<file path="src/rtl/magic_packet_injector.sv">
// Turns free environment push/pop requests into legal FIFO traffic and tags one
// "magic" packet, tracking how many older entries sit ahead of it until it pops.
module magic_packet_injector #(
  parameter int DEPTH  = 8,
  parameter int WIDTH  = 8,
  parameter int CNTWID = $clog2(DEPTH + 1)
) (
  input  logic              clk,
  input  logic              rst,
  input  logic              req_push,
  input  logic              req_pop,
  input  logic              req_start,
  input  logic [WIDTH-1:0]  req_data,
  output logic              push,
  output logic              pop,
  output logic              start,
  output logic [WIDTH-1:0]  data_in,
  output logic [CNTWID-1:0] occ,
  output logic [1:0]        state,
  output logic [WIDTH-1:0]  magic_packet,
  output logic              magic_out
);

  typedef enum logic [1:0] {
    IDLE     = 2'd0,
    INFLIGHT = 2'd1,
    DONE     = 2'd2
  } state_t;

  localparam logic [CNTWID-1:0] FULL = CNTWID'(DEPTH);

  state_t            state_q, state_d;
  logic [CNTWID-1:0] occ_q, occ_d;
  logic [CNTWID-1:0] ahead_q, ahead_d;
  logic [WIDTH-1:0]  magic_q, magic_d;
  logic [CNTWID-1:0] push_ext, pop_ext;

  always_ff @(posedge clk or posedge rst) begin
    if (rst) begin
      state_q <= IDLE;
      occ_q   <= '0;
      ahead_q <= '0;
      magic_q <= '0;
    end else begin
      state_q <= state_d;
      occ_q   <= occ_d;
      ahead_q <= ahead_d;
      magic_q <= magic_d;
    end
  end

  always_comb begin
    push      = !rst && req_push && (occ_q != FULL);
    pop       = !rst && req_pop && (occ_q != '0);
    start     = !rst && req_start && push && (state_q == IDLE);
    magic_out = pop && (state_q == INFLIGHT) && (ahead_q == '0);
    push_ext  = {{(CNTWID-1){1'b0}}, push};
    pop_ext   = {{(CNTWID-1){1'b0}}, pop};
    occ_d     = occ_q + push_ext - pop_ext;
    state_d   = state_q;
    ahead_d   = ahead_q;
    magic_d   = magic_q;
    case (state_q)
      IDLE: begin
        if (start) begin
          state_d = INFLIGHT;
          magic_d = req_data;
          // a same-cycle pop removes one of the older entries
          ahead_d = occ_q - pop_ext;
        end
      end
      INFLIGHT: begin
        if (pop) begin
          if (ahead_q == '0) state_d = DONE;
          else               ahead_d = ahead_q - 1'b1;
        end
      end
      default: ;  // DONE and the unused encoding are both terminal
    endcase
  end

  assign data_in      = req_data;
  assign occ          = occ_q;
  assign state        = state_q;
  assign magic_packet = magic_q;

endmodule

</file>
<file path="config.mk">
export PLATFORM = ihp-sg13g2
export DESIGN_NAME = magic_packet_injector
export DESIGN_NICKNAME = d
export VERILOG_FILES = /design/src/rtl/magic_packet_injector.sv
export SDC_FILE = /design/constraint.sdc
export NUM_CORES = 1
export LEC_CHECK = 0
export ABC_AREA = 1
export BUFFER_PORTS_ARGS = -buffer_cell sg13g2_buf_2
export CAP_MARGIN = 20
export CORE_UTILIZATION = 35
export CTS_BUF_LIST = sg13g2_buf_4 sg13g2_buf_8 sg13g2_buf_16
export DETAILED_ROUTE_END_ITERATION = 10
export GPL_ROUTABILITY_DRIVEN = 0
export SLEW_MARGIN = 20
export SYNTH_ARGS = -nofsm -noshare
export SYNTH_HDL_FRONTEND = slang
export SYNTH_SLANG_ARGS = --single-unit
</file>
<file path="constraint.sdc">
create_clock -name clk -period 0.98 [get_ports clk]
set_input_delay 0 -clock clk [delete_from_list [all_inputs] [get_ports clk]]
set_output_delay 0 -clock clk [all_outputs]
set_load 0.005 [all_outputs]
</file>
==> results of run 1 <==
where the power goes:
part           switching [W]  total, W  internal [W]
Clock               0.000176  0.000369      0.000194
Combinational       0.000301  0.000556      0.000254
Sequential         0.0000444   0.00115       0.00111
Total               0.000521   0.00208       0.00156
state kept, by name, summed over array words and instances (netlist names):
name	cells
magic_packet	8
ahead_q	4
state	2
occ	4
worst min path at each step:
stage | from | depth (start not counted) | to | slack, ps
floorplan | req_data[0] | 1 | data_in[0] | 50
global placement | req_data[7] | 2 | data_in[7] | 130
detailed placement | req_data[2] | 2 | data_in[2] | 130
CTS | req_data[3] | 2 | magic_packet[3] | 9
global route | req_data[4] | 2 | magic_packet[4] | 7
finish | req_data[7] | 2 | magic_packet[7] | 10
synth_stat cells:
| master | number | area share, % |
|---|---|---|
| sg13g2_nand4_1 | 2 | 1.2 |
| sg13g2_nor2_2 | 5 | 3.1 |
| sg13g2_xnor2_1 | 1 | 0.82 |
| sg13g2_inv_2 | 5 | 2.1 |
| sg13g2_o21ai_1 | 4 | 2.1 |
| sg13g2_dfrbpq_1 | 18 | 50 |
| sg13g2_inv_1 | 9 | 2.8 |
| sg13g2_a21oi_1 | 7 | 3.6 |
| sg13g2_buf_1 | 8 | 3.3 |
| sg13g2_and2_1 | 1 | 0.51 |
| sg13g2_nand2_1 | 15 | 6.2 |
| sg13g2_nand2b_2 | 1 | 0.82 |
| sg13g2_xor2_1 | 2 | 1.6 |
| sg13g2_a21oi_2 | 1 | 0.82 |
| sg13g2_nor2_1 | 7 | 2.9 |
| sg13g2_nor3_1 | 1 | 0.51 |
| sg13g2_buf_8 | 1 | 1.3 |
| sg13g2_nand3_1 | 7 | 3.6 |
| sg13g2_nand2_2 | 5 | 3.1 |
| sg13g2_nor2b_2 | 1 | 0.72 |
| sg13g2_a21o_1 | 1 | 0.72 |
| sg13g2_mux2_1 | 8 | 8.2 |
layout make-up:
type | count | area (µm²)
Sequential cell | 18 | 887
Clock buffer | 5 | 72.6
Timing Repair Buffer | 61 | 535
Fill cell | 297 | 2470
Inverter | 14 | 88.9
Multi-Input combinational cell | 69 | 737
Clock inverter | 2 | 10.9
layer usage:
layer | vias up | track usage (%)
Metal3 | 6 | 7.52
Metal5 | - | 0
Metal2 | 387 | 12.2
Metal1 | 478 | -
Metal4 | 0 | 0
logic make-up after synthesis:
| logic type | after synthesis | share of synthesized area, % |
|---|---|---|
| and+or+nand+nor | 45 | 22.6 |
| xor gates and xnor gates | 3 | 2.47 |
| buffers and inverters | 23 | 9.47 |
| AOI/OAI and AO/OA | 13 | 7.20 |
| DFF | 18 | 50.0 |
| muxes | 8 | 8.23 |
through the flow:
stage	setup slack [ps]	hold slack, ps	total power [W]
finish	-25.6	11.8	0.00208
global route	-91.3	7.28	0.00219
CTS	8.05	8.89	0.00200
detailed placement	10.3	129	0.00162
global placement	21.3	126	0.00160
floorplan	48.1	53.5	0.00142
timing repair:
action | 4_1_cts | 5_1_grt
gates resized for setup | 2 | 9
setup buffers | 2 | 9
endpoints found under the hold margin | 0 | 0
setup endpoints to repair | 10 | 17
pin swaps | 1 | 7
gates cloned | 0 | 0
==> run summary, run 1 <==
The flow ran to the end, but the final reports show violations. The final reports fail on setup timing. The count of antenna-violating nets left after detailed routing is 0. The insertion delay of the later-clocked pin in the worst-skew pair came out at 190 ps. The global routing usage summed across all routing layers came out at between 4 and 5%. The initial detailed-routing violation count came out at 54.

The critical path class is reg2reg. Setup repair after global routing could not meet its margin everywhere. Measured in cells, the most critical reg-to-reg path has a length of 9. The number of well taps came out at 0. The cell count after placement came out at 151. The max-fanout violation count came out at 0. Along the worst path, the maximum fanout reaches 4. Setup violations remaining at the end of the flow were counted as 2. The number of primary I/O pins is 39.

The clock tree from TritonCTS is done. STA classifies the critical path startpoint as a flip-flop. The number of I/O port buffers came out at 38. The total leakage power is 165 nW.

The library cell used most frequently in the layout, excluding fill and tap cells, is sg13g2_buf_2. The mean instance size in the synthesized netlist is about 16 µm². The data required time at the worst endpoint came out at ~1100 ps. STA classifies the critical path endpoint as a flip-flop.

The number of core rows came out at 18. 0 antenna diodes ended up in the layout. The delay contributed by the slowest stage of the critical path came out at approximately 210 ps. The critical path data arrival time came out at 1080 ps. The most used cell along the critical path is sg13g2_nand2_1. In this run the register-to-register setup slack is -30 ps. The first TritonRoute pass finished after 4 iterations.

The wire length on Metal2 is between 2000 and 2500 µm. For the final routed database, the setup TNS stands at -27.3 ps. Clock tree synthesis selected as its root buffer the cell sg13g2_buf_4. The synthesis-stage register bit count is 18. Once the floorplan was initialized, standard cells occupied 36.7% of the core. The die outline width came out at between 100 and 150 µm. The final core utilization is about half. In this design, the largest share of critical-path delay is due to simple AND/OR/NAND/NOR gates. The top achievable clock speed is ~1000 MHz.

The mean routed wirelength per cell is around 23 µm. The number of antenna violations at the first check in global routing is 0. After routing the design area is around 2300 µm². The filler-free cell count of the finished design is 169. The maximum number of buffers from clock root to sink came out at 2. Measured along the y axis, the die boundary spans around 110 µm. In the detailed route, the total length drawn on Metal4 is between 20 and 25 µm. The most critical setup path has its endpoint at occ[3]. Of the cells placed in the final design, the portion with a size suffix greater than 1 is ~44%. The detailed-placement wirelength estimate came out at 3030 µm. Synthesis produced 110 cells. The highest layer touched by signal routing is Metal4. In this run the power density over the cells is approximately 890 nW/µm². The wire length of the first global-routing pass is roughly 5600 µm. The critical path goes through nor2_2 -> nand2_2 -> buf_1 -> nand4_1 -> nand2_2 -> nand3_1 -> nand2_1 -> nand2_1 -> nand2_1. The setup clock skew after layout is approximately 7.5 ps. The top cell types in the final layout, fill and taps aside, are 42 x sg13g2_buf_2, 18 x sg13g2_buf_1, 15 x sg13g2_dfrbpq_1. The pin count of the biggest net entering global routing is 9. After clock tree synthesis, the clock-pin slew on the worst setup and hold paths is around 40 ps.

The sequential share of the synthesized area came out at between 50% and 60%. In this run the worst setup path begins at occ[0]. The post-synthesis cell type count came out at 22. The core outline area is 4800 µm².

The total vias in the final route came out at 871. The wire length reported by the detailed router is ~3900 µm. The final critical-path required period is about 1000 ps. The number of stages on the worst setup path came out at 9. The hold-fix buffer count after cts came out at 0. The number of clock sinks is 18.

The H-tree was split into 2 levels. Using the TritonRoute via totals, the vias-per-cell ratio works out to between 5 and 6. The setup slack of the critical path after layout is -25.6 ps.

On the critical path, the stage with the largest delay is an instance of sg13g2_dfrbpq_2. The growth of design area from synthesis to finish came out at 32.2%. The worst voltage drop across the vdd grid is 12.1 mV. At the end of the flow, the number of nets in the layout was ~180. The TritonCTS buffer count is 5.

The total count of max-transition violations in the final report is 0. For this run, design rule violations remaining after detail routing come to 0. The transition time at the pin with the least slew margin is between 200 and 250 ps. The global-route congestion overflow total is 0. The max-capacitance violation count is 0. The worst register-to-register path ends at occ[3]. The synthesized net count came out at ~120. The startpoint of the worst-slack reg-to-reg timing path is occ[0].

Dividing the final minimum period by the clock period gives 103%. The worst relative slew slack came out at around nine tenths. The count of final hold-check violations came out at 0. The routed length on Metal3 came out at approximately 1700 µm.

The number of global-route vias before repair is a little under 900. The summed instance area of the synthesized netlist is around 1800 µm². Once placement finished, the instance area stood at ~2100 µm².

The die covers 11200 µm². The path type of the worst min-delay path is in2reg. The buffers plus inverters on the worst setup path is 1. The number of warnings reported in the yosys synthesis log came out at 1.
Note: power is estimated with default switching activity, not from simulation.
==> run 2: changes to the inputs <==
Settings changed: CELL_PAD_IN_SITES_DETAIL_PLACEMENT from default to 1, CELL_PAD_IN_SITES_GLOBAL_PLACEMENT from default to 2, CORE_ASPECT_RATIO from default to 0.7, CORE_UTILIZATION 35 to 31, MAX_ROUTING_LAYER from default to Metal4, PLACE_DENSITY_LB_ADDON from default to 0.1.
==> run 2 against run 1 <==
  * Routed wire length rose by 4.5%
  * Die area is 9.3% higher
  * The run still ends with setup timing unresolved
  * Largest cell class unchanged
  * Worst hold slack about the same
  * Combinational power up 13%
  * Count of clock-buffer cells in the layout stayed put
  * Non-clock buffer count up 8
  * Register-to-register slack hardly changed
==> run summary, run 2 (synthesized netlist as in run 1, its figures left out) <==
The run finished, with violations left. The final reports fail on setup timing. The TritonCTS buffer count came out at 5. The most frequent standard cell in the layout excluding fill and tap cells is sg13g2_buf_2.

The number of global-route vias before repair is between 1000 and 1500. In the layout the commonest cells are 43 x sg13g2_buf_2, 22 x sg13g2_buf_1, 16 x sg13g2_dfrbpq_1. The setup clock skew after layout is ~2.2 ps. The insertion delay of the later-clocked pin in the worst-skew pair came out at about 190 ps.

The transition time at the pin with the least slew margin came out at 217 ps. After routing, the total negative slack on setup checks comes to -26.5 ps. The count of final hold-check violations came out at 0.

The detailed-route vias per instance is 5.01. The final setup violation count is 1. The H-tree depth is 2. The critical path is of the reg2reg type. The number of antenna violations at the first check in global routing is 0. For this run, design rule violations remaining after detail routing come to 0. The max-capacitance violation count came out at 0. The final hold slack came out at around 12 ps.

In the final layout, the multi-input gates occupy between 700 and 800 µm². The critical path data arrival time is between 1000 and 1500 ps. Of the available clock period, the critical path in the final layout requires 103%. The clock-pin slew on the worst setup and hold paths came out at 40 ps. The flip-flop count of the largest register, all copies and words added is 8. Entering global routing, the biggest net connects 9 pins. The total area of sequential cells came out at 885 µm². STA classifies the critical path endpoint as a flip-flop. The maximum number of buffers from clock root to sink is 2.

The number of iterations in the first detailed-routing pass is 4. The count of antenna diodes in the layout came out at 0. The data required time at the worst endpoint came out at 1050 ps. The final critical-path required period came out at 1010 ps. The number of clock sinks is 18.

The top achievable clock speed came out at roughly 1000 MHz. Measured against its own limit, the worst slew margin works out to around nine tenths. Along the worst path, the maximum fanout reaches 3. The routed design has 4110 µm of wire. The first global-routing pass estimated ~6300 µm of wire.

For this configuration, the core starts out at a cell density of between 30 and 40%. The critical path goes through nor2_2 -> buf_2 -> nand4_1 -> buf_1 -> buf_1 -> nand2_1 -> nand2_1 -> nand2_2. The global-route congestion overflow total came out at 0. The vertical die dimension is slightly below 100 µm. The number of primary I/O pins is 39. The final net count came out at 190. The mean routed wirelength per cell came out at 23.2 µm. TritonCTS built the clock tree.

Clock tree synthesis selected as its root buffer the cell sg13g2_buf_4. In the final routing, the length of wire on Metal2 measures between 2000 and 2500 µm. In the global route stage, overall resource usage came out at around 6.8%. The routed layout has a little under 900 vias. The die area came out at 12300 µm². The number of filler cells placed in the layout came out at roughly 390.

The final core utilization came out at 45.2%. Summed over all nets, the half-perimeter wirelength after detailed placement is between 3000 and 4000 µm. Detailed routing placed a total of 14 µm of wire on Metal4. The routed length on Metal3 is roughly 1900 µm. The max-fanout violation count is 0. The setup slack of the critical path after layout is -26.5 ps. The startpoint kind of the worst setup timing path is a flip-flop. The number of I/O port buffers is 38. The power density over cell area came out at between 800 and 900 nW/µm². During tapcell insertion the tool placed 0 well taps. The pre-CTS setup slack came out at -27.7 ps.

After floorplanning, the core was divided into 16 placement rows. The min-delay analysis places its worst path in the category in2reg. The delay contributed by the slowest stage of the critical path came out at ~190 ps. The growth of design area from synthesis to finish is 39.1%. The total count of max-transition violations in the final report is 0.

VDD sags by at most 7.01 mV. Setup repair after global routing could not meet its margin everywhere. The core outline area is about 5400 µm². The initial detailed-routing violation count is 53. The proportion of layout cells with a drive suffix above 1 came out at about 45%.

The slowest stage of the critical path is the sg13g2_dfrbpq_2 cell. The die outline width came out at approximately 130 µm. The count of antenna-violating nets left after detailed routing is 0. For this design the static power due to leakage is approximately 190 nW.
run 2: path summary, 6_finish.rpt:
path	start	to	slack (ps)	depth (start not counted)
max	occ[1]	occ[3]	-30	8
min	req_data[5]	magic_packet[5]	10	2
max reg2reg	occ[1]	occ[3]	-30	8
min reg2reg	magic_packet[3]	magic_packet[3]	320	1
max in group asynchronous	rst	occ[2]	560	3
min in group asynchronous	rst	magic_packet[5]	170	2
run 2: cell type report:
class	count	share of cell area [%]
Clock buffer	5	2.96
Inverter	14	4.07
Multi-Input combinational cell	69	30.8
Clock inverter	2	0.444
Sequential cell	18	36.1
Timing Repair Buffer	69	25.7
run 2: critical path, delay by kind of cell, from the launching register on:
family | cells | cell delay [ps]
buffers and inverters | 3 | 300
DFF | 1 | 190
and+or+nand+nor | 5 | 410
run 2: through the flow:
stage               std cells  total power, W  cell area (µm²)
floorplan                 110         0.00142             1760
global placement          154         0.00164             2140
detailed placement        154         0.00165             2140
CTS                       167         0.00205             2290
global route              177         0.00227             2450
finish                    177         0.00214             2450
run 2: power by group:
| group | total, W | internal (W) | switching, W |
|---|---|---|---|
| clock network | 0.000361 | 0.000193 | 0.000167 |
| registers | 0.00115 | 0.00111 | 0.0000475 |
| logic | 0.000627 | 0.000292 | 0.000334 |
run 2: layer usage:
layer	GRT usage [%]	up-vias	share of wire (%)
Metal1	-	495	-
Metal2	11.6	390	53
Metal3	8.29	2	46
Metal4	0	0	0.34
Metal5	-	-	0
run 2: what timing repair did:
item,in CTS,in global routing
gates resized for setup,5,16
hold buffers,0,2
pin swaps,4,8
endpoints found under the hold margin,0,2
setup endpoints to repair,9,18
setup buffers,6,9
==> run 3: changes to the inputs <==
Settings changed: CORE_ASPECT_RATIO 0.7 to default, CORE_UTILIZATION 31 to 33, SETUP_SLACK_MARGIN from default to 0.1.
Clock period 0.98 ns to 1.25 ns, I/O delays scaled along.
==> run 3 against run 2 <==
  * The run now ends clean
  * Sequential power down 20%
  * Worst hold slack better by 2.5 ps
  * Cell area down 11%
  * Via count down 10%
  * Critical path depth up 1
  * Clock skew about the same
  * Clock power down 21%
  * Global-route usage down 0.58 points
  * Core utilization down 1.0 points
==> run summary, run 3 (synthesized netlist as in run 1, its figures left out) <==
The final net count came out at roughly 170. The total negative setup slack is 0 ps. The startpoint of the worst-slack reg-to-reg timing path is occ[1].

The library cells used most frequently in the layout, excluding fill and tap cells, are 38 x sg13g2_buf_2, 18 x sg13g2_dfrbpq_1, 15 x sg13g2_nand2_1. Cells with a size suffix above 1 make up 41.4% of the layout. The total vias in the final route came out at 795. The highest layer used for signal routing is Metal4. The die outline width came out at 108 µm.

The wire length on Metal2 came out at roughly 1900 µm. The number of clock sinks came out at 18. The global-route congestion overflow total is 0.

The number of antenna violations at the first check in global routing is 0. For this block, the initial DRC count from the detailed router was 32. TritonCTS built the clock tree. Across every metal layer, demand over resource in global routing totals under 10%. The total leakage power is between 150 and 200 nW. In the routed design, unresolved DRC markers number 0. The number of I/O port buffers is 38. The HPWL after detailed placement is about 3000 µm. The number of cells on the worst reg-to-reg path is 9. The number of global-route vias before repair is 902.

In this run the worst setup path terminates at ahead_q[0]. The clock-pin slew on the worst setup and hold paths came out at approximately 40 ps. The count of antenna diodes in the layout came out at 0. The detailed-route vias per instance is between 5 and 6. The count of final hold-check violations came out at 0. In the post-route analysis, the smallest setup slack over all paths is about 190 ps.

The insertion delay of the later-clocked pin in the worst-skew pair came out at between 150 and 200 ps. The TritonCTS buffer count came out at 5. The growth of design area from synthesis to finish is 23.5%. The total count of max-transition violations in the final report came to 0. The pre-CTS setup slack came out at between 100 and 150 ps. The starting utilization of the core area is a little over a third. The critical path starts at occ[1].

The cell at the root of the clock tree is sg13g2_buf_4. The critical path class is reg2reg. The worst voltage drop across the vdd grid is 4.75 mV. The data required time at the worst endpoint is 1310 ps. The total length of routed Metal4 wires is between 20 and 25 µm.

STA classifies the critical path endpoint as a flip-flop. Once detail routing completed, the nets flagged for antenna violations numbered 0. The routed length on Metal3 came out at around 1600 µm.

Setup repair after global routing left no endpoint under its margin. The transition time at the pin with the least slew margin is around 230 ps. The number of primary I/O pins is 39. Power spread over the standard cell area amounts to roughly 700 nW/µm². The routed design could run at a clock period as short as roughly 1100 ps. CTS built an H-tree with a depth of 2. The die area is 11700 µm². The final setup violation count is 0. The wire length reported by the detailed router came out at around 3500 µm. Static timing analysis puts the maximum clock frequency at 944 MHz.

The pin count of the biggest net entering global routing came out at 9. The worst setup path is launched from a flip-flop. The core outline area came out at around 4900 µm².

The mean routed wirelength per cell is around 23 µm. The worst relative slew slack is 90.8%. The number of well taps is 0. The number of filler cells placed in the layout came out at about 360. The final hold slack is approximately 14 ps.

For this design, the CTS-stage hold fixing added 0 buffers. The maximum fanout count along the critical path came out at 6. The wire length of the first global-routing pass came out at 5640 µm. The setup clock skew after layout is around 2.6 ps. Max-cap violations in this run came to 0.

The worst register-to-register path has a setup slack of ~190 ps. The run finished with clean final reports. The most frequent standard cell in the layout excluding fill and tap cells is sg13g2_buf_2. The worst register-to-register path ends at ahead_q[0].

The portion of the clock cycle consumed by the worst path in the final layout came out at a little over four fifths. The critical path data arrival time came out at around 1100 ps. The initialized floorplan defines 18 standard-cell rows. The max-fanout violation count is 0.

The path type of the worst min-delay path is in2reg. The worst hold path begins at req_data[4]. The first TritonRoute pass finished after 2 iterations.

The vertical die dimension is between 100 and 150 µm. The maximum number of buffers from clock root to sink is 2. The flip-flop count of the largest register, all copies and words added came out at 8.
-- run 3: cell count changes in the layout (fill, tap and decap cells not counted), moves of 4 or more --
cell            before  now
sg13g2_nand2_2       9    5
sg13g2_nand2_1      11   15
sg13g2_buf_1        22    4
sg13g2_buf_2        43   38
-- run 3: where the power goes --
part           internal [W]  switching, W
registers          0.000861     0.0000557
clock network      0.000152      0.000133
logic              0.000144      0.000176
-- run 3: area by class of cell --
| type | instances | area [µm²] | area share (%) |
|---|---|---|---|
| clock inverters | 2 | 10.9 | 0.500 |
| flip-flops and latches | 18 | 882 | 40.5 |
| inverters | 14 | 85.3 | 3.92 |
| repair buffers | 44 | 412 | 18.9 |
| clock buffers | 5 | 72.6 | 3.33 |
| multi-input cells | 69 | 715 | 32.8 |
-- run 3: worst min path at each step --
stage	end	slack, ps	depth (start not counted)
global route	magic_packet[5]	3	2
floorplan	data_in[0]	50	1
global placement	data_in[2]	130	2
CTS	magic_packet[4]	7	2
finish	magic_packet[4]	10	2
detailed placement	data_in[1]	130	2
-- run 3: critical path, stage by stage, from the launching register on --
cell and delay, ps:
sg13g2_dfrbpq_1 220, sg13g2_nor2_2 110, sg13g2_nand3_1 140, sg13g2_buf_1 100
sg13g2_nand3_1 30, sg13g2_nand2_1 50, sg13g2_nand3_1 70, sg13g2_buf_4 120
sg13g2_nand2_1 50, sg13g2_o21ai_1 40
-- run 3: metrics by stage --
step                      total power [W]  util [%]  cells  area [µm²]
after floorplan                   0.00111         -    110        1760
after global placement            0.00124      41.6    142        2050
after detailed placement          0.00124      41.6    142        2050
after global routing              0.00160      44.2    152        2180
final                             0.00152      44.2    152        2180
after CTS                         0.00153      43.3    149        2130
-- run 3: per-layer routing --
layer / GRT usage (%) / vias up
Metal1: - / 444
Metal2: 10.7 / 349
Metal3: 7.60 / 2
Metal4: 0 / 0
Metal5: - / -
-- run 3: repair_timing --
| action | 4_1_cts | 5_1_grt |
|---|---|---|
| setup endpoints to repair | 0 | 11 |
| gates resized for setup | 0 | 2 |
| hold endpoints to repair | 0 | 0 |
| setup buffers | 0 | 3 |
